The PDK used here is ASAP7 with modified .lib files: the timing, capacitance and power values were changed, while the .lef, .gds and wire RC files are unchanged. All results below are for the modified .lib, and differ from what the original PDK gives.

**config.mk**
```make
export PLATFORM = asap7
export DESIGN_NAME = btn_conditioner
export DESIGN_NICKNAME = d
export VERILOG_FILES = /design/src/rtl/btn_conditioner.sv
export SDC_FILE = /design/constraint.sdc
export NUM_CORES = 1
export LEC_CHECK = 0
export BUFFER_PORTS_ARGS = -buffer_cell BUFx2_ASAP7_75t_R
export CAP_MARGIN = 25
export CELL_PAD_IN_SITES_DETAIL_PLACEMENT = 0
export CELL_PAD_IN_SITES_GLOBAL_PLACEMENT = 1
export CORE_MARGIN = 1
export CORE_UTILIZATION = 35
export CORNER = WC
export CTS_CLUSTER_DIAMETER = 5
export CTS_CLUSTER_SIZE = 12
export DETAILED_ROUTE_END_ITERATION = 10
export GPL_TIMING_DRIVEN = 1
export PLACE_DENSITY_LB_ADDON = 0.05
export SLEW_MARGIN = 5
export SYNTH_ARGS = -nofsm -noshare
export SYNTH_HDL_FRONTEND = slang
export SYNTH_SLANG_ARGS = --single-unit
export WC_NLDM_LIB_FILES = /design/modified/asap7sc7p5t_AO_RVT_SS_nldm_211120.lib /design/modified/asap7sc7p5t_INVBUF_RVT_SS_nldm_220122.lib /design/modified/asap7sc7p5t_OA_RVT_SS_nldm_211120.lib /design/modified/asap7sc7p5t_SIMPLE_RVT_SS_nldm_211120.lib /design/modified/asap7sc7p5t_SEQ_RVT_SS_nldm_220123.lib
```
**constraint.sdc**
```tcl
# times in ps, capacitances in fF
create_clock -name clk -period 1050 [get_ports clk]
set_input_delay 0 -clock clk [delete_from_list [all_inputs] [get_ports clk]]
set_output_delay 0 -clock clk [all_outputs]
set_load 10 [all_outputs]
```
**src/rtl/btn_conditioner.sv**
```systemverilog
// Raw button conditioner: two-flop synchronizer, counter debounce, registered press pulses and move decode.
// Optional per-channel auto-repeat is compiled in with the BTN_AUTOREPEAT_EN macro.
module btn_conditioner #(
    parameter int unsigned DB_CYCLES = 100000,
    parameter int unsigned RPT_DELAY = 5000000,
    parameter int unsigned RPT_RATE  = 1000000,
    parameter int unsigned CNT_W     = 24
) (
    input  logic clk,
    input  logic rst_n,
    input  logic btn_center,
    input  logic btn_up,
    input  logic btn_down,
    output logic center_lvl,
    output logic up_lvl,
    output logic down_lvl,
    output logic center_pulse,
    output logic up_pulse,
    output logic down_pulse,
    output logic up_move,
    output logic down_move
);

    localparam int NCH = 3;
    localparam logic [CNT_W-1:0] CNT_ZERO = {CNT_W{1'b0}};
    localparam logic [CNT_W-1:0] CNT_ONE  = CNT_W'(1);
    localparam logic [CNT_W-1:0] DB_LAST  = CNT_W'(DB_CYCLES - 1);

    // channel order: [0] center, [1] up, [2] down
    logic [NCH-1:0] raw_s;
    logic [NCH-1:0] s1_q, s1_d, s2_q, s2_d;
    logic [NCH-1:0] lvl_q, lvl_d, lvl_prev_q, lvl_prev_d;
    logic [NCH-1:0] pulse_q, pulse_d;
    logic [NCH-1:0] rise_s;
    logic [CNT_W-1:0] dcnt_q [NCH];
    logic [CNT_W-1:0] dcnt_d [NCH];
    logic up_move_q, up_move_d, down_move_q, down_move_d;

    assign raw_s  = {btn_down, btn_up, btn_center};
    assign rise_s = lvl_q & ~lvl_prev_q;

    // Synchronizer shift, debounce counters and accepted levels
    always_comb begin
        s1_d       = raw_s;
        s2_d       = s1_q;
        lvl_d      = lvl_q;
        lvl_prev_d = lvl_q;
        for (int i = 0; i < NCH; i++) begin
            dcnt_d[i] = CNT_ZERO;
            if (s2_q[i] == lvl_q[i]) begin
                dcnt_d[i] = CNT_ZERO;
            end else if (dcnt_q[i] == DB_LAST) begin
                lvl_d[i]  = s2_q[i];
                dcnt_d[i] = CNT_ZERO;
            end else begin
                dcnt_d[i] = dcnt_q[i] + CNT_ONE;
            end
        end
    end

    // Move decode: opposing requests cancel each other
    always_comb begin
        up_move_d   = lvl_q[1] & ~lvl_q[2];
        down_move_d = lvl_q[2] & ~lvl_q[1];
    end

`ifdef BTN_AUTOREPEAT_EN
    typedef enum logic [1:0] {
        ST_IDLE   = 2'd0,
        ST_DELAY  = 2'd1,
        ST_REPEAT = 2'd2
    } rpt_state_e;

    localparam logic [CNT_W-1:0] RPT_DELAY_LAST = CNT_W'(RPT_DELAY - 1);
    localparam logic [CNT_W-1:0] RPT_RATE_LAST  = CNT_W'(RPT_RATE - 1);

    rpt_state_e     state_q [NCH];
    rpt_state_e     state_d [NCH];
    logic [CNT_W-1:0] rcnt_q [NCH];
    logic [CNT_W-1:0] rcnt_d [NCH];

    // Auto-repeat next state; a released button always drops back to idle silently
    always_comb begin
        pulse_d = 3'b000;
        for (int i = 0; i < NCH; i++) begin
            state_d[i] = state_q[i];
            rcnt_d[i]  = rcnt_q[i];
            if (!lvl_q[i]) begin
                state_d[i] = ST_IDLE;
                rcnt_d[i]  = CNT_ZERO;
            end else begin
                case (state_q[i])
                    ST_IDLE: begin
                        if (rise_s[i]) begin
                            pulse_d[i] = 1'b1;
                            state_d[i] = ST_DELAY;
                            rcnt_d[i]  = CNT_ZERO;
                        end else begin
                            state_d[i] = ST_IDLE;
                        end
                    end
                    ST_DELAY: begin
                        if (rcnt_q[i] == RPT_DELAY_LAST) begin
                            pulse_d[i] = 1'b1;
                            state_d[i] = ST_REPEAT;
                            rcnt_d[i]  = CNT_ZERO;
                        end else begin
                            rcnt_d[i] = rcnt_q[i] + CNT_ONE;
                        end
                    end
                    ST_REPEAT: begin
                        if (rcnt_q[i] == RPT_RATE_LAST) begin
                            pulse_d[i] = 1'b1;
                            rcnt_d[i]  = CNT_ZERO;
                        end else begin
                            rcnt_d[i] = rcnt_q[i] + CNT_ONE;
                        end
                    end
                    default: begin
                        state_d[i] = ST_IDLE;
                        rcnt_d[i]  = CNT_ZERO;
                    end
                endcase
            end
        end
    end

    // Auto-repeat state and counter registers
    always_ff @(posedge clk or negedge rst_n) begin
        if (!rst_n) begin
            for (int i = 0; i < NCH; i++) begin
                state_q[i] <= ST_IDLE;
                rcnt_q[i]  <= CNT_ZERO;
            end
        end else begin
            for (int i = 0; i < NCH; i++) begin
                state_q[i] <= state_d[i];
                rcnt_q[i]  <= rcnt_d[i];
            end
        end
    end
`else
    // One pulse per accepted press
    always_comb begin
        pulse_d = rise_s;
    end
`endif

    // Datapath registers
    always_ff @(posedge clk or negedge rst_n) begin
        if (!rst_n) begin
            s1_q        <= 3'b000;
            s2_q        <= 3'b000;
            lvl_q       <= 3'b000;
            lvl_prev_q  <= 3'b000;
            pulse_q     <= 3'b000;
            up_move_q   <= 1'b0;
            down_move_q <= 1'b0;
            for (int i = 0; i < NCH; i++) begin
                dcnt_q[i] <= CNT_ZERO;
            end
        end else begin
            s1_q        <= s1_d;
            s2_q        <= s2_d;
            lvl_q       <= lvl_d;
            lvl_prev_q  <= lvl_prev_d;
            pulse_q     <= pulse_d;
            up_move_q   <= up_move_d;
            down_move_q <= down_move_d;
            for (int i = 0; i < NCH; i++) begin
                dcnt_q[i] <= dcnt_d[i];
            end
        end
    end

    assign center_lvl   = lvl_q[0];
    assign up_lvl       = lvl_q[1];
    assign down_lvl     = lvl_q[2];
    assign center_pulse = pulse_q[0];
    assign up_pulse     = pulse_q[1];
    assign down_pulse   = pulse_q[2];
    assign up_move      = up_move_q;
    assign down_move    = down_move_q;

endmodule

```
**asap7_excerpts/config.mk**
```make
# From asap7/config.mk (excerpt)
# The design's config.mk overrides what is set with ?=.
export DONT_USE_CELLS          = *x1p*_ASAP7* *xp*_ASAP7*
export DONT_USE_CELLS          += SDF* ICG*
export IO_PLACER_H             ?= M4
export IO_PLACER_V             ?= M5
export MIN_ROUTING_LAYER       ?= M2
export MIN_CLK_ROUTING_LAYER   ?= M4
export MAX_ROUTING_LAYER       ?= M7
```
**asap7_excerpts/tech.lef**
```lef
# From asap7/lef/asap7_tech_1x_201209.lef (excerpt)
LAYER M2
  TYPE ROUTING ;
  DIRECTION HORIZONTAL ;
  WIDTH 0.018 ;
  PITCH 0.045 0.036 ;
END M2
LAYER M3
  TYPE ROUTING ;
  DIRECTION VERTICAL ;
  PITCH 0.036 ;
  WIDTH 0.018 ;
END M3
LAYER M4
  TYPE ROUTING ;
  DIRECTION HORIZONTAL ;
  PITCH 0.048 ;
  WIDTH 0.024 ;
END M4
LAYER M5
  TYPE ROUTING ;
  DIRECTION VERTICAL ;
  PITCH 0.048 ;
  WIDTH 0.024 ;
END M5
LAYER M6
  TYPE ROUTING ;
  DIRECTION HORIZONTAL ;
  PITCH 0.064 ;
  WIDTH 0.032 ;
END M6
LAYER M7
  TYPE ROUTING ;
  DIRECTION VERTICAL ;
  PITCH 0.064 ;
  WIDTH 0.032 ;
  TYPE ROUTING ;
  DIRECTION VERTICAL ;
END M7
# From asap7/lef/asap7sc7p5t_28_R_1x_220121a.lef (excerpt)
SITE asap7sc7p5t
  CLASS CORE ;
  SIZE 0.054 BY 0.270 ;
END asap7sc7p5t
```
**asap7_excerpts/setRC.tcl**
```tcl
# From asap7/setRC.tcl (excerpt)
# Resistance in kohm and capacitance in fF, per um of wire. Final timing uses extracted values instead.
set_layer_rc -layer M2 -resistance 4.62311E-02 -capacitance 1.84542E-01
set_layer_rc -layer M3 -resistance 3.63251E-02 -capacitance 1.53955E-01
set_layer_rc -layer M4 -resistance 2.03083E-02 -capacitance 1.89434E-01
set_layer_rc -layer M5 -resistance 1.93005E-02 -capacitance 1.71593E-01
set_layer_rc -layer M6 -resistance 1.18619E-02 -capacitance 1.76146E-01
set_layer_rc -layer M7 -resistance 1.25311E-02 -capacitance 1.47030E-01
set_wire_rc -signal -resistance 3.23151E-02 -capacitance 1.73323E-01
set_wire_rc -clock -resistance 5.13971E-02 -capacitance 1.44549E-01
```
**asap7_excerpts/modified/cells.lib**
```liberty
/* modified .lib: these are not the original PDK's values */
/* An excerpt, not the whole library; the values are the modified ones that the flow read. It holds,
   for a selection of cell families, the type with the most instances after synthesis (run 1). It
   also covers part of the worst setup path after layout (run 1). Some of that path's arcs have
   their delay table, with only the index points near the path's slews and loads. Further tables are
   examples, with their first few index points only. All files have the units and conditions of the
   first. Other cells, attributes and tables are omitted. */
/* /design/modified/asap7sc7p5t_AO_RVT_SS_nldm_211120.lib (modified) */
library (asap7sc7p5t_AO_RVT_SS_nldm_211120) {
  delay_model : table_lookup;
  capacitive_load_unit (1,ff);
  leakage_power_unit : "1pW";
  time_unit : "1ps";
  voltage_unit : "1V";
  nom_voltage : 0.63;
  lu_table_template (delay_template_7x7_x1) {
    variable_1 : input_net_transition;
    variable_2 : total_output_net_capacitance;
  }
  cell (AOI21x1_ASAP7_75t_R) {
    area : 0.11664;
    leakage_power () {
      value : 3129.17;
    }
    pin (Y) {
      direction : output;
      function : "(!A1 * !B) + (!A2 * !B)";
      max_capacitance : 23.04;
      timing () {
        related_pin : "A1";
        timing_sense : negative_unate;
        timing_type : combinational;
        cell_rise (delay_template_7x7_x1) {
          index_1 ("5, 10");
          index_2 ("0.36, 0.72");
          values ( \
            "13.4898, 16.243", \
            "14.8214, 17.5946" \
          );
        }
      }
    }
    pin (A1) {
      direction : input;
      capacitance : 0.761793;
    }
    pin (A2) {
      direction : input;
      capacitance : 0.65516;
    }
    pin (B) {
      direction : input;
      capacitance : 0.789099;
    }
  }
}
/* /design/modified/asap7sc7p5t_INVBUF_RVT_SS_nldm_220122.lib (modified) */
library (asap7sc7p5t_INVBUF_RVT_SS_nldm_211120) {
  lu_table_template (delay_template_7x7_x1) {
    variable_1 : input_net_transition;
    variable_2 : total_output_net_capacitance;
  }
  cell (BUFx2_ASAP7_75t_R) {
    area : 0.0729;
    leakage_power () {
      value : 1546.44;
    }
    pin (Y) {
      direction : output;
      function : "A";
      max_capacitance : 92.16;
      timing () {
        related_pin : "A";
        timing_sense : positive_unate;
        timing_type : combinational;
        cell_rise (delay_template_7x7_x1) {
          index_1 ("5, 10");
          index_2 ("1.44, 2.88");
          values ( \
            "32.7055, 39.8044", \
            "35.2476, 42.3783" \
          );
        }
      }
    }
    pin (A) {
      direction : input;
      capacitance : 0.37481;
    }
  }
  cell (INVx1_ASAP7_75t_R) {
    area : 0.04374;
    leakage_power () {
      value : 1145.6;
    }
    pin (Y) {
      direction : output;
      function : "!A";
      max_capacitance : 46.08;
      timing () {
        related_pin : "A";
        timing_sense : negative_unate;
        timing_type : combinational;
        cell_rise (delay_template_7x7_x1) {
          index_1 ("5, 10");
          index_2 ("0.72, 1.44");
          values ( \
            "11.8239, 17.4017", \
            "13.9295, 19.5459" \
          );
        }
      }
    }
    pin (A) {
      direction : input;
      capacitance : 0.526677;
    }
  }
}
/* /design/modified/asap7sc7p5t_OA_RVT_SS_nldm_211120.lib (modified) */
library (asap7sc7p5t_OA_RVT_SS_nldm_211120) {
  lu_table_template (delay_template_7x7_x1) {
    variable_1 : input_net_transition;
    variable_2 : total_output_net_capacitance;
  }
  power_lut_template (power_template_7x7_x1) {
    variable_1 : input_transition_time;
    variable_2 : total_output_net_capacitance;
  }
  cell (OAI21x1_ASAP7_75t_R) {
    area : 0.11664;
    leakage_power () {
      value : 2844.72;
    }
    pin (Y) {
      direction : output;
      function : "(!A1 * !A2) + (!B)";
      max_capacitance : 46.08;
      timing () {
        related_pin : "A1";
        timing_sense : negative_unate;
        timing_type : combinational;
        cell_rise (delay_template_7x7_x1) {
          index_1 ("5, 10, 20");
          index_2 ("0.72, 1.44");
          values ( \
            "18.1345, 23.746", \
            "19.8275, 25.4123", \
            "23.4581, 29.0569" \
          );
        }
      }
      internal_power () {
        related_pin : "B";
        when : "(!A1 * A2)";
        rise_power (power_template_7x7_x1) {
          index_1 ("5, 10");
          index_2 ("0.72, 1.44, 2.88");
          values ( \
            "0.262916, 0.266206, 0.269092", \
            "0.258243, 0.261525, 0.266179" \
          );
        }
      }
    }
    pin (A1) {
      direction : input;
      capacitance : 0.894569;
    }
    pin (A2) {
      direction : input;
      capacitance : 0.760699;
    }
    pin (B) {
      direction : input;
      capacitance : 1.01578;
    }
  }
}
/* /design/modified/asap7sc7p5t_SIMPLE_RVT_SS_nldm_211120.lib (modified) */
library (asap7sc7p5t_SIMPLE_RVT_SS_nldm_211120) {
  lu_table_template (delay_template_7x7_x1) {
    variable_1 : input_net_transition;
    variable_2 : total_output_net_capacitance;
  }
  power_lut_template (power_template_7x7_x1) {
    variable_1 : input_transition_time;
    variable_2 : total_output_net_capacitance;
  }
  cell (AND3x1_ASAP7_75t_R) {
    area : 0.08748;
    leakage_power () {
      value : 1206.24;
    }
    pin (Y) {
      direction : output;
      function : "(A * B * C)";
      max_capacitance : 46.08;
      timing () {
        related_pin : "C";
        timing_sense : positive_unate;
        timing_type : combinational;
        cell_rise (delay_template_7x7_x1) {
          index_1 ("40, 80");
          index_2 ("0.72, 1.44, 2.88");
          values ( \
            "53.6039, 61.2647, 74.5527", \
            "61.5436, 69.419, 83.0631" \
          );
        }
      }
      internal_power () {
        related_pin : "C";
        rise_power (power_template_7x7_x1) {
          index_1 ("5, 10");
          index_2 ("0.72, 1.44");
          values ( \
            "0.0541166, 0.0561276", \
            "0.0528251, 0.0547914" \
          );
        }
      }
    }
    pin (A) {
      direction : input;
      capacitance : 0.504775;
    }
    pin (B) {
      direction : input;
      capacitance : 0.470242;
    }
    pin (C) {
      direction : input;
      capacitance : 0.469516;
    }
  }
  cell (NAND2x1_ASAP7_75t_R) {
    area : 0.08748;
    leakage_power () {
      value : 1264.68;
    }
    pin (Y) {
      direction : output;
      function : "(!A) + (!B)";
      max_capacitance : 46.08;
      timing () {
        related_pin : "B";
        timing_sense : negative_unate;
        timing_type : combinational;
        cell_rise (delay_template_7x7_x1) {
          index_1 ("80, 160");
          index_2 ("0.72, 1.44");
          values ( \
            "41.5437, 53.0715", \
            "55.7171, 71.6522" \
          );
        }
      }
    }
    pin (A) {
      direction : input;
      capacitance : 0.712172;
    }
    pin (B) {
      direction : input;
      capacitance : 0.711822;
    }
  }
  cell (NOR2x1_ASAP7_75t_R) {
    area : 0.08748;
    leakage_power () {
      value : 2299.3;
    }
    pin (Y) {
      direction : output;
      function : "(!A * !B)";
      max_capacitance : 46.08;
      timing () {
        related_pin : "A";
        timing_sense : negative_unate;
        timing_type : combinational;
        cell_rise (delay_template_7x7_x1) {
          index_1 ("5, 10");
          index_2 ("0.72, 1.44");
          values ( \
            "13.2475, 17.6651", \
            "14.798, 19.2483" \
          );
        }
      }
    }
    pin (A) {
      direction : input;
      capacitance : 0.82738;
    }
    pin (B) {
      direction : input;
      capacitance : 0.840976;
    }
  }
  cell (OR3x1_ASAP7_75t_R) {
    area : 0.08748;
    leakage_power () {
      value : 1802.61;
    }
    pin (Y) {
      direction : output;
      function : "(A) + (B) + (C)";
      max_capacitance : 46.08;
    }
    pin (A) {
      direction : input;
      capacitance : 0.477786;
    }
    pin (B) {
      direction : input;
      capacitance : 0.444486;
    }
    pin (C) {
      direction : input;
      capacitance : 0.444939;
    }
  }
  cell (OR4x1_ASAP7_75t_R) {
    area : 0.10206;
    pin (Y) {
      direction : output;
      function : "(A) + (B) + (C) + (D)";
      max_capacitance : 46.08;
      timing () {
        related_pin : "C";
        timing_sense : positive_unate;
        timing_type : combinational;
        cell_fall (delay_template_7x7_x1) {
          index_1 ("40, 80, 160, 320");
          index_2 ("5.76, 11.52");
          values ( \
            "98.1339, 128.599", \
            "105.028, 135.555", \
            "115.615, 146.801", \
            "132.353, 164.054" \
          );
        }
      }
    }
    pin (A) {
      direction : input;
      capacitance : 0.48197;
    }
    pin (B) {
      direction : input;
      capacitance : 0.443596;
    }
    pin (C) {
      direction : input;
      capacitance : 0.440092;
    }
    pin (D) {
      direction : input;
      capacitance : 0.456703;
    }
  }
  cell (OR5x1_ASAP7_75t_R) {
    area : 0.11664;
    pin (Y) {
      direction : output;
      function : "(A) + (B) + (C) + (D) + (E)";
      max_capacitance : 46.08;
      timing () {
        related_pin : "D";
        timing_sense : positive_unate;
        timing_type : combinational;
        cell_fall (delay_template_7x7_x1) {
          index_1 ("40, 80");
          index_2 ("2.88, 5.76, 11.52");
          values ( \
            "96.9995, 115.612, 147.449", \
            "102.811, 121.409, 153.304" \
          );
        }
      }
    }
    pin (A) {
      direction : input;
      capacitance : 0.42026;
    }
    pin (B) {
      direction : input;
      capacitance : 0.378223;
    }
    pin (C) {
      direction : input;
      capacitance : 0.376879;
    }
    pin (D) {
      direction : input;
      capacitance : 0.377992;
    }
    pin (E) {
      direction : input;
      capacitance : 0.410353;
    }
  }
  cell (TIEHIx1_ASAP7_75t_R) {
    area : 0.04374;
    leakage_power () {
      value : 1.10595;
    }
    pin (H) {
      direction : output;
      function : "1";
    }
  }
  cell (XOR2x2_ASAP7_75t_R) {
    area : 0.16038;
    leakage_power () {
      value : 2764.89;
    }
    pin (Y) {
      direction : output;
      function : "(A * !B) + (!A * B)";
      max_capacitance : 92.16;
      timing () {
        related_pin : "A";
        timing_sense : positive_unate;
        timing_type : combinational;
        when : "!B";
        cell_rise (delay_template_7x7_x1) {
          index_1 ("5, 10, 20");
          index_2 ("1.44, 2.88, 5.76");
          values ( \
            "26.5652, 31.4754, 39.9356", \
            "27.7366, 32.6362, 41.0904", \
            "29.7544, 34.6539, 43.0945" \
          );
        }
      }
    }
    pin (A) {
      direction : input;
      capacitance : 0.618496;
    }
    pin (B) {
      direction : input;
      capacitance : 0.657844;
    }
  }
}
/* /design/modified/asap7sc7p5t_SEQ_RVT_SS_nldm_220123.lib (modified) */
library (asap7sc7p5t_SEQ_RVT_SS_nldm_220123) {
  lu_table_template (delay_template_7x7) {
    variable_1 : input_net_transition;
    variable_2 : total_output_net_capacitance;
  }
  power_lut_template (passive_power_template_7x1) {
    variable_1 : input_transition_time;
  }
  cell (DFFASRHQNx1_ASAP7_75t_R) {
    area : 0.37908;
    leakage_power () {
      value : 3924.3;
    }
    pin (QN) {
      direction : output;
      function : "IQN";
      max_capacitance : 46.08;
      timing () {
        related_pin : "CLK";
        timing_sense : non_unate;
        timing_type : rising_edge;
        cell_fall (delay_template_7x7) {
          index_1 ("40, 80");
          index_2 ("0.72, 1.44, 2.88");
          values ( \
            "94.64, 104.177, 118.674", \
            "105.876, 115.45, 129.948" \
          );
        }
      }
    }
    pin (CLK) {
      direction : input;
      capacitance : 0.364545;
      internal_power () {
        when : "(!D * !RESETN * !SETN * !QN)";
        rise_power (passive_power_template_7x1) {
          index_1 ("5, 10");
          values ( \
            "0.144342, 0.143273" \
          );
        }
      }
    }
    pin (D) {
      direction : input;
      capacitance : 0.443361;
    }
    pin (RESETN) {
      direction : input;
      capacitance : 0.591381;
    }
    pin (SETN) {
      direction : input;
      capacitance : 0.862184;
    }
    ff (IQN,IQNN) {
      clear : "!SETN";
      clocked_on : "CLK";
      next_state : "!D";
      preset : "!RESETN";
    }
  }
}
```
The following results are with the modified .lib, not the original.
* The excerpt's cells in the synthesized netlist (run 1)
Instances and area:
- DFFASRHQNx1 | count 89, total area 33.738 µm²
- AND3x1 | count 36, total area 3.149 µm²
- OR3x1 | count 32, total area 2.799 µm²
- OAI21x1 | count 27, total area 3.149 µm²
- OR4x1 | count 23, total area 2.347 µm²
- INVx1 | count 22, total area 0.962 µm²
- NAND2x1 | count 21, total area 1.837 µm²
- BUFx2 | count 17, total area 1.239 µm²
- OR5x1 | count 14, total area 1.633 µm²
- NOR2x1 | count 12, total area 1.050 µm²
- XOR2x2 | count 9, total area 1.443 µm²
- AOI21x1 | count 4, total area 0.467 µm²
- TIEHIx1 | count 1, total area 0.044 µm²
- types not in the excerpt (15) | count 106, total area 12.816 µm²
- total | count 413, total area 66.674 µm²

* Cell delays on the worst setup path of the routed design (run 1)
Loads are pin plus wire capacitance. Wire resistance can move a delay away from a plain table lookup.
Start of the path: path kind reg2reg, launch clock arrival 125.4 ps
Arcs:
- DFFASRHQNx1 | timing arc CLK to QN, edges rise to fall, wire delay to the input 0.0 ps, slew at the input 52.5 ps, load capacitance 2.65 fF, cell delay 119.8 ps, arrival at the output 245.2 ps
- OR5x1 | timing arc D to Y, edges fall to fall, wire delay to the input 0.2 ps, slew at the input 59.4 ps, load capacitance 9.72 fF, cell delay 139.5 ps, arrival at the output 385.0 ps
- OR4x1 | timing arc C to Y, edges fall to fall, wire delay to the input 1.4 ps, slew at the input 125.5 ps, load capacitance 9.24 fF, cell delay 128.5 ps, arrival at the output 514.8 ps
- NAND2x1 | timing arc B to Y, edges fall to rise, wire delay to the input 1.1 ps, slew at the input 117.3 ps, load capacitance 0.55 fF, cell delay 45.0 ps, arrival at the output 560.9 ps
- AND3x1 | timing arc C to Y, edges rise to rise, wire delay to the input 0.0 ps, slew at the input 50.9 ps, load capacitance 0.51 fF, cell delay 53.5 ps, arrival at the output 614.4 ps
End of the path: data arrival time 614.5 ps, required time 1147.0 ps, slack 532.5 ps

The following results are with the modified .lib, not the original.
==> flow_summary.json, run 1 <==
{
  "status": "completed",
  "fp.dieW_um": 15.80,
  "p_int_uw": 45.85,
  "place_congestion": 0.5395,
  "r2r.worst_path.cells": 4,
  "skew_ps": 7.970,
  "pin_count": 13,
  "synth_common_cells": "DFFASRHQNx1, AND3x1, OR3x1, OAI21x1, OR4x1",
  "routed_wl_um": 1186,
  "synth_top_cell_area_share": 0.5060,
  "grt_usage": 0.06052,
  "critical_path_peak_fanout": 14,
  "clockBufferDepth": 2,
  "grt_max_degree": 64,
  "synth_top_flop_cell": "DFFASRHQNx1",
  "critical_path_class": "reg -> reg",
  "synth-seq-cells": 89,
  "placementRows": 50,
  "cts-resized-gates": 0,
  "wl_m2_um": 556,
  "grt_overflow": 0,
  "place_ws_ps": 535.9,
  "timing.setup.tns_ps": 0,
  "syn_inst": 413,
  "io_buffers": 12,
  "ys_types": 28,
  "finalNetCount": 513,
  "hold_viol": 0,
  "grt_pass1_vias": 3842,
  "p_comb_frac": 0.098,
  "path_clk_slew_ps": 54,
  "power_uw": 77.24,
  "route.detailed.drc": 0,
  "synthSimpleGateAreaFrac": 0.2725,
  "end_kind": "flip-flop",
  "antenna_cells": 0,
  "final_area_sq_um": 74.27,
  "p_leak_uw": 0.7843,
  "initial_core_util": 0.3587,
  "fmax_ghz": 1.932,
  "yosysMostFrequentCell": "DFFASRHQNx1",
  "fin_crit_ps": 517.5,
  "synth_area_sq_um": 66.67,
  "dr_wl_m4_um": 49,
  "ir_drop_mv": 0.4266,
  "postCtsSetupBuffers": 0,
  "cts.sinks": 89,
  "fin_crit_sh": 0.4928,
  "route.detailed.wl_per_inst_um": 1.935,
  "yosysWarnings": 1,
  "syn_to_final_growth_pct": 11.39,
  "cts.htree.levels": 3,
  "synthTopCellsByArea": "DFFASRHQNx1, AND3x1, OAI21x1",
  "dpl-instance-area_sq_um": 71.65,
  "n_fill_cell": 953,
  "cts_made_buffers": 9,
  "drive_gt1_frac": 0.2261,
  "worst_ep_required_time_ps": 1147,
  "switchingPower_uw": 30.61,
  "switching_share": 0.3962,
  "synth-xor-area-share": 0.03608,
  "cts_tree": "done",
  "antenna_left": 0,
  "avgSynthCellArea_sq_um": 0.1614,
  "via_per_inst": 6.861,
  "cp.arrival_ps": 614,
  "grt_pass1_wl_um": 1945,
  "wl_m3_um": 560,
  "hold_path.class": "in -> async",
  "synth-async-reset-ratio": 1.000,
  "power_frac_seq": 0.412,
  "worst_slack_ps": 532.5,
  "maxCapViolations": 0,
  "die-area_sq_um": 249.7,
  "fp.coreArea_sq_um": 185.9,
  "ys_seq_area_frac": 0.5060,
  "clock_power_share": 0.490,
  "synth_adder_area_share": 0,
  "drtIter0Drc": 79,
  "slew_headroom": 0.2978,
  "cts_root_buffer": "BUFx4",
  "whs_ps": 4.337,
  "drv_slew": 0,
  "synth_comb_area_leader": "simple AND/OR/NAND/NOR gates",
  "p_per_area_mw_per_mm2": 1040,
  "hold_buffers": 15,
  "rsz0062_at_grt": "false",
  "tightestPinTransition_ps": 224.7,
  "drtPass1Iterations": 4,
  "insertion_delay_ps": 126,
  "hpwl_um": 800.5,
  "die_h_um": 15.80,
  "finalSetupViolCount": 0,
  "vias": 4206,
  "synth_compound_area_frac": 0.1277,
  "startpoint_type": "flip-flop",
  "synth_top_area_cell": "DFFASRHQNx1"
}
stage by stage:
step           cells    util
4_1_cts          613  0.3995
2_1_floorplan    501       -
5_1_grt          613  0.3995
3_3_place_gp     582  0.3854
3_5_place_dp     582  0.3854
6_report         613  0.3995
worst paths after layout:
check / startpoint / endpoint / slack, ps
worst max-delay path: dcnt_q[25]$_DFF_PN0_ / dcnt_q[36]$_DFF_PN0_ / 533
worst min-delay path: rst_n / dcnt_q[50]$_DFF_PN0_ / 4
worst max register to register: dcnt_q[25]$_DFF_PN0_ / dcnt_q[36]$_DFF_PN0_ / 533
worst min register to register: s1_q[0]$_DFF_PN0_ / s2_q[0]$_DFF_PN0_ / 71
max in group asynchronous: rst_n / dcnt_q[39]$_DFF_PN0_ / 966
min in group clk: btn_center / s1_q[0]$_DFF_PN0_ / 16
flip-flops by register name, summed over array words and instances, names as in the netlist:
signal and count:
dcnt_q 72, s1_q 3, down_move 1, up_move 1
pulse_q 3, s2_q 3, lvl_prev_q 3, lvl_prev_d 3
metal layers:
| layer | up-vias | part of all wire | global-route usage |
|---|---|---|---|
| M1 | 1568 | - | - |
| M2 | 2502 | 0.47 | 0.1549 |
| M3 | 120 | 0.47 | 0.1117 |
| M4 | 16 | 0.041 | 0.01240 |
| M5 | 0 | 0.017 | 0.01867 |
| M6 | 0 | 0 | 0 |
| M7 | - | 0 | 0 |
cells in the final DEF (no fill, tap or decap), types with 9 or more instances in the layout:
cell type    count
TIEHIx1         89
OR4x1           23
DFFASRHQNx1     89
NOR2x1          12
OR3x1           32
NAND2x1         21
AND4x1          12
BUFx4           10
INVx1           22
OR5x1           14
AND3x1          36
OA211x2         11
XOR2x2           9
BUFx2           26
OAI21x1         27
OA21x2          12
AND2x2          15
OR2x2           12
critical path, cell delays in order, from the launching register on:
cell	delay, ps
DFFASRHQNx1	120
OR5x1	140
OR4x1	129
NAND2x1	45
AND3x1	53
cells by family after synthesis:
group | Yosys count
xor+xnor | 15
other cells | 1
compound gates | 66
buf+inv | 54
simple gates | 188
flops | 89
power groups by stage:
stage / Combinational, uW / Sequential, uW / Clock [uW]
after detailed placement: 6.97 / 32.9 / 0
after global routing: 8.22 / 32.0 / 41.5
after CTS: 7.60 / 31.9 / 39.4
after floorplan: 5.03 / 32.8 / 0
final: 7.58 / 31.9 / 37.8
after global placement: 6.98 / 32.9 / 0
layout make-up:
type	count	area (sq um)	area share
flip-flops and latches	89	33.74	0.4543
multi-input cells	269	29.09	0.3916
tie cells	89	3.893	0.05241
well taps	100	2.916	0.03926
repair buffers	28	2.143	0.02886
clock buffers	10	1.035	0.01394
inverters	22	0.9623	0.01296
clock inverters	6	0.4957	0.006675
(Power assumes the default switching activity.)
==> inputs of run 2 (changes only) <==
--- a/config.mk
+++ b/config.mk
@@ -5,6 +5,7 @@
 export SDC_FILE = /design/constraint.sdc
 export NUM_CORES = 1
 export LEC_CHECK = 0
+export ABC_AREA = 1
 export BUFFER_PORTS_ARGS = -buffer_cell BUFx2_ASAP7_75t_R
 export CAP_MARGIN = 25
 export CELL_PAD_IN_SITES_DETAIL_PLACEMENT = 0
==> constraint.sdc (replaced) <==
# times in ps, capacitances in fF
create_clock -name clk -period 510 [get_ports clk]
set_input_delay 0 -clock clk [delete_from_list [all_inputs] [get_ports clk]]
set_output_delay 0 -clock clk [all_outputs]
set_load 10 [all_outputs]
The following results are with the modified .lib, not the original.
==> flow_summary.json, run 2 <==
{
  "grtUsagem2": 0.1559,
  "via_per_inst": 5.886,
  "cts.sinks": 89,
  "ir_drop_mv": 0.8252,
  "grt_max_degree": 54,
  "cts_tree": "done",
  "crit_path_start": "dcnt_q[60]$_DFF_PN0_",
  "clockBufferDepth": 2,
  "grt_pass1_vias": 4818,
  "skew_ps": 10.13,
  "drtIter0Drc": 46,
  "cts_made_buffers": 9,
  "pin_count": 13,
  "min-delay-start": "btn_up",
  "rsz0062_at_grt": "false",
  "max_stage_delay_ps": 127,
  "io_buffers": 12,
  "n_fill_cell": 1186,
  "vias": 5044,
  "ys_types": 28,
  "final_area_sq_um": 92.99,
  "fin_crit_ps": 412.3,
  "synth-seq-cells": 89,
  "status": "completed",
  "synth_area_sq_um": 82.45,
  "finalNetCount": 745,
  "antenna_left": 0,
  "startpoint_type": "flip-flop",
  "antenna_cells": 0,
  "cts_root_buffer": "BUFx4",
  "grt_use_m3": 0.1250,
  "finalSetupViolCount": 0,
  "worst_ep_required_time_ps": 607,
  "avgSynthCellArea_sq_um": 0.1332,
  "fmax_ghz": 2.425,
  "hpwl_um": 1125,
  "route.detailed.wl_per_inst_um": 1.735,
  "critical_path_peak_fanout": 6,
  "r2r_start": "dcnt_q[60]$_DFF_PN0_",
  "worstPathBufferInverterCount": 1,
  "place_congestion": 0.5590,
  "syn_to_final_growth_pct": 12.78,
  "end_kind": "flip-flop",
  "largest-register": "dcnt_q",
  "fp.dieW_um": 17.35,
  "die_h_um": 17.35,
  "maxCapViolations": 0,
  "gr-usage-m4": 0.009990,
  "yosysWarnings": 1,
  "whs_ps": 13.07,
  "ys_seq_area_frac": 0.4092,
  "syn_inst": 619,
  "synth_top_flop_cell": "DFFASRHQNx1",
  "cts.htree.levels": 3,
  "synth-async-reset-ratio": 1.000,
  "route.detailed.drc": 0,
  "p_per_area_mw_per_mm2": 1776,
  "cp_common_cell": "NOR2x1",
  "dpl-instance-area_sq_um": 89.93,
  "power_uw": 165.1,
  "yosysMostFrequentCell": "NOR2x1",
  "insertion_delay_ps": 129,
  "grt_overflow": 0,
  "largest_reg_flops": 72,
  "grt_usage": 0.06280,
  "placementRows": 56,
  "timing.setup.tns_ps": 0,
  "synth_top_cell_area_share": 0.4092,
  "busiest_layer": "M2",
  "cp_cell_sequence": "INVx1 > NOR2x1 > NAND2x1 > NOR2x2 > NAND2x2 > OAI21x1 > NOR2x1",
  "critPathSlowestCell": "DFFASRHQNx1",
  "slew_headroom": 0.3197,
  "drtPass1Iterations": 3,
  "tightestPinTransition_ps": 217.7,
  "final_cell_mix": "NOR2x1, INVx1, NAND2x1",
  "die-area_sq_um": 301.0,
  "synth_common_cells": "NOR2x1, INVx1, NAND2x1, DFFASRHQNx1, AOI21x1",
  "hold_path.class": "in -> reg",
  "drive_gt1_frac": 0.1570,
  "synthTopCellsByArea": "DFFASRHQNx1, NOR2x1, NAND2x1",
  "post-route-util": 0.4024,
  "fin_crit_sh": 0.8084,
  "p_leak_uw": 1.037,
  "final_common_cell": "NOR2x1",
  "critical_path_class": "reg -> reg",
  "cp.arrival_ps": 509,
  "fp.coreArea_sq_um": 231.1,
  "crit_family": "simple AND/OR/NAND/NOR gates",
  "hold_viol": 0,
  "routed_wl_um": 1487,
  "grt_pass1_wl_um": 2424,
  "path_clk_slew_ps": 59,
  "initial_core_util": 0.3568,
  "drv_slew": 0,
  "synth_top_area_cell": "DFFASRHQNx1"
}
[run 2: cell types whose count changed after synthesis, sizes merged, moves of 14 or more]
cell	previous run	this run
AND3	36	12
OR4	23	2
NOR2	12	168
AOI21	4	33
NOR3	8	29
INV	22	106
BUF	32	8
OAI21	27	9
OR3	32	5
NAND2	21	101
OR5	14	0
[run 2: worst register-to-register path: stages (launching register included)]
cell and delay [ps]:
DFFASRHQNx1 127, INVx1 54, NOR2x1 25, NAND2x1 40, NOR2x2 26, NAND2x2 32, OAI21x1 53, NOR2x1 26
[run 2: layer usage]
metal	vias up	routed length, um
M1	2012	-
M2	2897	681
M3	118	730
M4	17	54
M5	0	22
M6	0	0
M7	-	0
[run 2: worst paths after layout]
| path | end | slack (ps) | depth (start not counted) |
|---|---|---|---|
| setup / recovery | dcnt_q[55]$_DFF_PN0_ | 98 | 7 |
| hold / removal | s1_q[1]$_DFF_PN0_ | 13 | 5 |
| setup reg to reg | dcnt_q[55]$_DFF_PN0_ | 98 | 7 |
| hold reg to reg | s2_q[2]$_DFF_PN0_ | 70 | 1 |
| max in group asynchronous | dcnt_q[14]$_DFF_PN0_ | 413 | 6 |
| min in group asynchronous | dcnt_q[30]$_DFF_PN0_ | 24 | 5 |
[run 2: layout make-up]
| cell class | count | area (sq um) | share of cell area |
|---|---|---|---|
| repair buffers | 30 | 2.435 | 0.02618 |
| tie cells | 89 | 3.893 | 0.04186 |
| clock buffers | 9 | 0.9185 | 0.009878 |
| inverters | 106 | 4.768 | 0.05127 |
| multi-input cells | 415 | 43.07 | 0.4632 |
| clock inverters | 7 | 0.9040 | 0.009721 |
| flip-flops and latches | 89 | 33.74 | 0.3628 |
| well taps | 112 | 3.266 | 0.03512 |
[run 2: metrics by stage]
step	setup WS (ps)	instances
6_report	97.71	857
5_1_grt	74.19	857
4_1_cts	91.22	857
3_5_place_dp	105.1	825
3_3_place_gp	103.7	825
2_1_floorplan	132.6	707
[run 2: timing repair]
action                     CTS  global route
setup endpoints to repair    0             0
hold buffers                16             0
hold endpoints to repair    92             0
setup buffers                0             0
[run 2: cells by family (layout without fill, tap and decap cells)]
kind of cell	after synthesis	count (layout)	synth area share
AND/OR/NAND/NOR	333	333	0.3931
buffers and inverters	114	152	0.06790
flip-flops	89	89	0.4092
AO/OA/AOI/OAI	57	57	0.08064
XOR/XNOR	25	25	0.04863
other	1	89	0.0005305
[run 2: power breakdown]
group | switching [uW] | internal (uW) | leakage [uW]
Sequential | 1.69 | 63.3 | 0.163
Combinational | 11.9 | 4.15 | 0.843
Clock | 57.2 | 25.8 | 0.0313
==> inputs of run 3 (changes only) <==
==> constraint.sdc (replaced) <==
# times in ps, capacitances in fF
create_clock -name clk -period 340 [get_ports clk]
set_input_delay 0 -clock clk [delete_from_list [all_inputs] [get_ports clk]]
set_output_delay 0 -clock clk [all_outputs]
set_load 10 [all_outputs]
The following results are with the modified .lib, not the original.
==> flow_summary.json, run 3 (synthesized netlist as in run 2, its figures left out) <==
{
  "ir_drop_mv": 1.354,
  "status": "finished with violations",
  "pin_count": 13,
  "cts.htree.levels": 3,
  "p_per_area_mw_per_mm2": 2284,
  "via_per_inst": 5.636,
  "drv_slew": 0,
  "largest_reg_flops": 72,
  "worst_slack_ps": -62.38,
  "fin_crit_ps": 402.4,
  "final_cell_mix": "NOR2x1, DFFASRHQNx1, TIEHIx1",
  "cts_tree": "done",
  "p_leak_uw": 1.467,
  "cts_made_buffers": 9,
  "reg2reg_slack_ps": -62,
  "io_buffers": 12,
  "clockBufferDepth": 2,
  "initial_core_util": 0.3568,
  "startpoint_type": "flip-flop",
  "endpoint": "dcnt_q[61]$_DFF_PN0_",
  "fmax_ghz": 2.485,
  "r2r.worst_path.cells": 7,
  "rsz0062_at_grt": "true",
  "n_fill_cell": 1225,
  "power_uw": 247.3,
  "antenna_left": 0,
  "max_stage_delay_ps": 119,
  "insertion_delay_ps": 129,
  "final_common_cell": "NOR2x1",
  "dr_wl_m4_um": 51,
  "worst_ep_required_time_ps": 440,
  "crit_cells": 7,
  "finalNetCount": 827,
  "wl_m2_um": 675,
  "die-area_sq_um": 301.0,
  "placementRows": 56,
  "finalSetupViolCount": 64,
  "place_ws_ps": -53.65,
  "final-seq-area_sq_um": 33.74,
  "violations": "negative setup slack",
  "crit_family": "simple AND/OR/NAND/NOR gates",
  "critPathSlowestCell": "DFFASRHQNx1",
  "dp_cells": 889,
  "route.detailed.drc": 0,
  "cts_root_buffer": "BUFx4",
  "fin_crit_sh": 1.183,
  "drtIter0Drc": 74,
  "post-route-util": 0.4685,
  "hold_viol": 0,
  "grt_pass1_vias": 5234,
  "place_congestion": 0.5655,
  "cts.sinks": 89,
  "r2r_start": "dcnt_q[48]$_DFF_PN0_",
  "vias": 5292,
  "die_h_um": 17.35,
  "cp.arrival_ps": 503,
  "maxCapViolations": 0,
  "grt_max_degree": 38,
  "hpwl_um": 1182,
  "antenna_cells": 0,
  "multiInputGateArea_sq_um": 45.87,
  "path_clk_slew_ps": 57,
  "hold_path.class": "in -> reg",
  "fp.dieW_um": 17.35,
  "worstPathBufferInverterCount": 1,
  "slew_headroom": 0.2757,
  "routed_wl_um": 1542,
  "tightestPinTransition_ps": 231.8,
  "cp_cell_sequence": "NOR2x2 > BUFx6f > NAND2x2 > NOR2x2 > NAND2x2 > XNOR2x2 > NOR2x1",
  "largest-register": "dcnt_q",
  "critical_path_class": "reg -> reg",
  "drive_gt1_frac": 0.3035,
  "r2r-end": "dcnt_q[61]$_DFF_PN0_",
  "grt_pass1_wl_um": 2564,
  "skew_ps": 11.69,
  "critical_path_peak_fanout": 5,
  "grt_overflow": 0,
  "instances_no_fill": 939,
  "wl_m3_um": 788,
  "grt_usage": 0.06626,
  "route.detailed.wl_per_inst_um": 1.642,
  "crit_path_start": "dcnt_q[48]$_DFF_PN0_",
  "fp.coreArea_sq_um": 231.1,
  "syn_to_final_growth_pct": 31.30,
  "end_kind": "flip-flop",
  "drtPass1Iterations": 2
}
[run 3: cell types whose count changed in the layout (fill, tap and decap cells not counted), sizes merged]
cell	before	now
BUF	39	122
CKINVDC	1	0
[run 3: per-stage QoR]
stage | setup TNS, ps | instance area (sq um) | hold slack (ps)
floorplan | -306.2 | 87.06 | -28.81
global placement | -1677 | 99.95 | 14.65
detailed placement | -1683 | 99.95 | 15.19
CTS | -2159 | 106.9 | 6.332
global route | -3065 | 108.3 | 2.151
finish | -2004 | 108.3 | 13.54
[run 3: final cells by class]
cell class | count | area share
Tie cell | 89 | 0.03596
Timing Repair Buffer | 112 | 0.1368
Clock buffer | 10 | 0.009158
Multi-Input combinational cell | 415 | 0.4237
Tap cell | 112 | 0.03017
Clock inverter | 6 | 0.005253
Sequential cell | 89 | 0.3116
Inverter | 106 | 0.04727
[run 3: power by group]
group          switching (uW)  internal, uW  leakage, uW
sequential               2.32          94.9        0.163
clock                    81.0          38.8       0.0284
combinational            19.4          9.40         1.28
[run 3: worst min path at each step]
stage | start | endpoint | slack [ps] | depth (start not counted)
3_5_place_dp | btn_center | s1_q[0]$_DFF_PN0_ | 15 | 1
3_3_place_gp | btn_down | s1_q[2]$_DFF_PN0_ | 15 | 1
6_report | btn_center | s1_q[0]$_DFF_PN0_ | 14 | 5
2_1_floorplan | rst_n | dcnt_q[0]$_DFF_PN0_ | -29 | 0
5_1_grt | btn_center | s1_q[0]$_DFF_PN0_ | 2 | 5
4_1_cts | btn_down | s1_q[2]$_DFF_PN0_ | 6 | 5
[run 3: routing by layer]
layer  share of wire  GRT usage
M2              0.44     0.1590
M5             0.018    0.01745
M3              0.51     0.1362
M7                 0          0
M6                 0          0
M4             0.033    0.01012
[run 3: repair_timing]
action                     CTS  global route
setup buffers               11             5
hold buffers                18             0
pin swaps                   69            30
setup endpoints to repair   65            70
hold endpoints to repair    92             0
gates resized for setup     55            16
[run 3: worst register-to-register path: stages, from the launching register on]
cell         delay, ps
DFFASRHQNx1        119
NOR2x2              33
BUFx6f              43
NAND2x2             33
NOR2x2              31
NAND2x2             47
XNOR2x2             55
NOR2x1              14
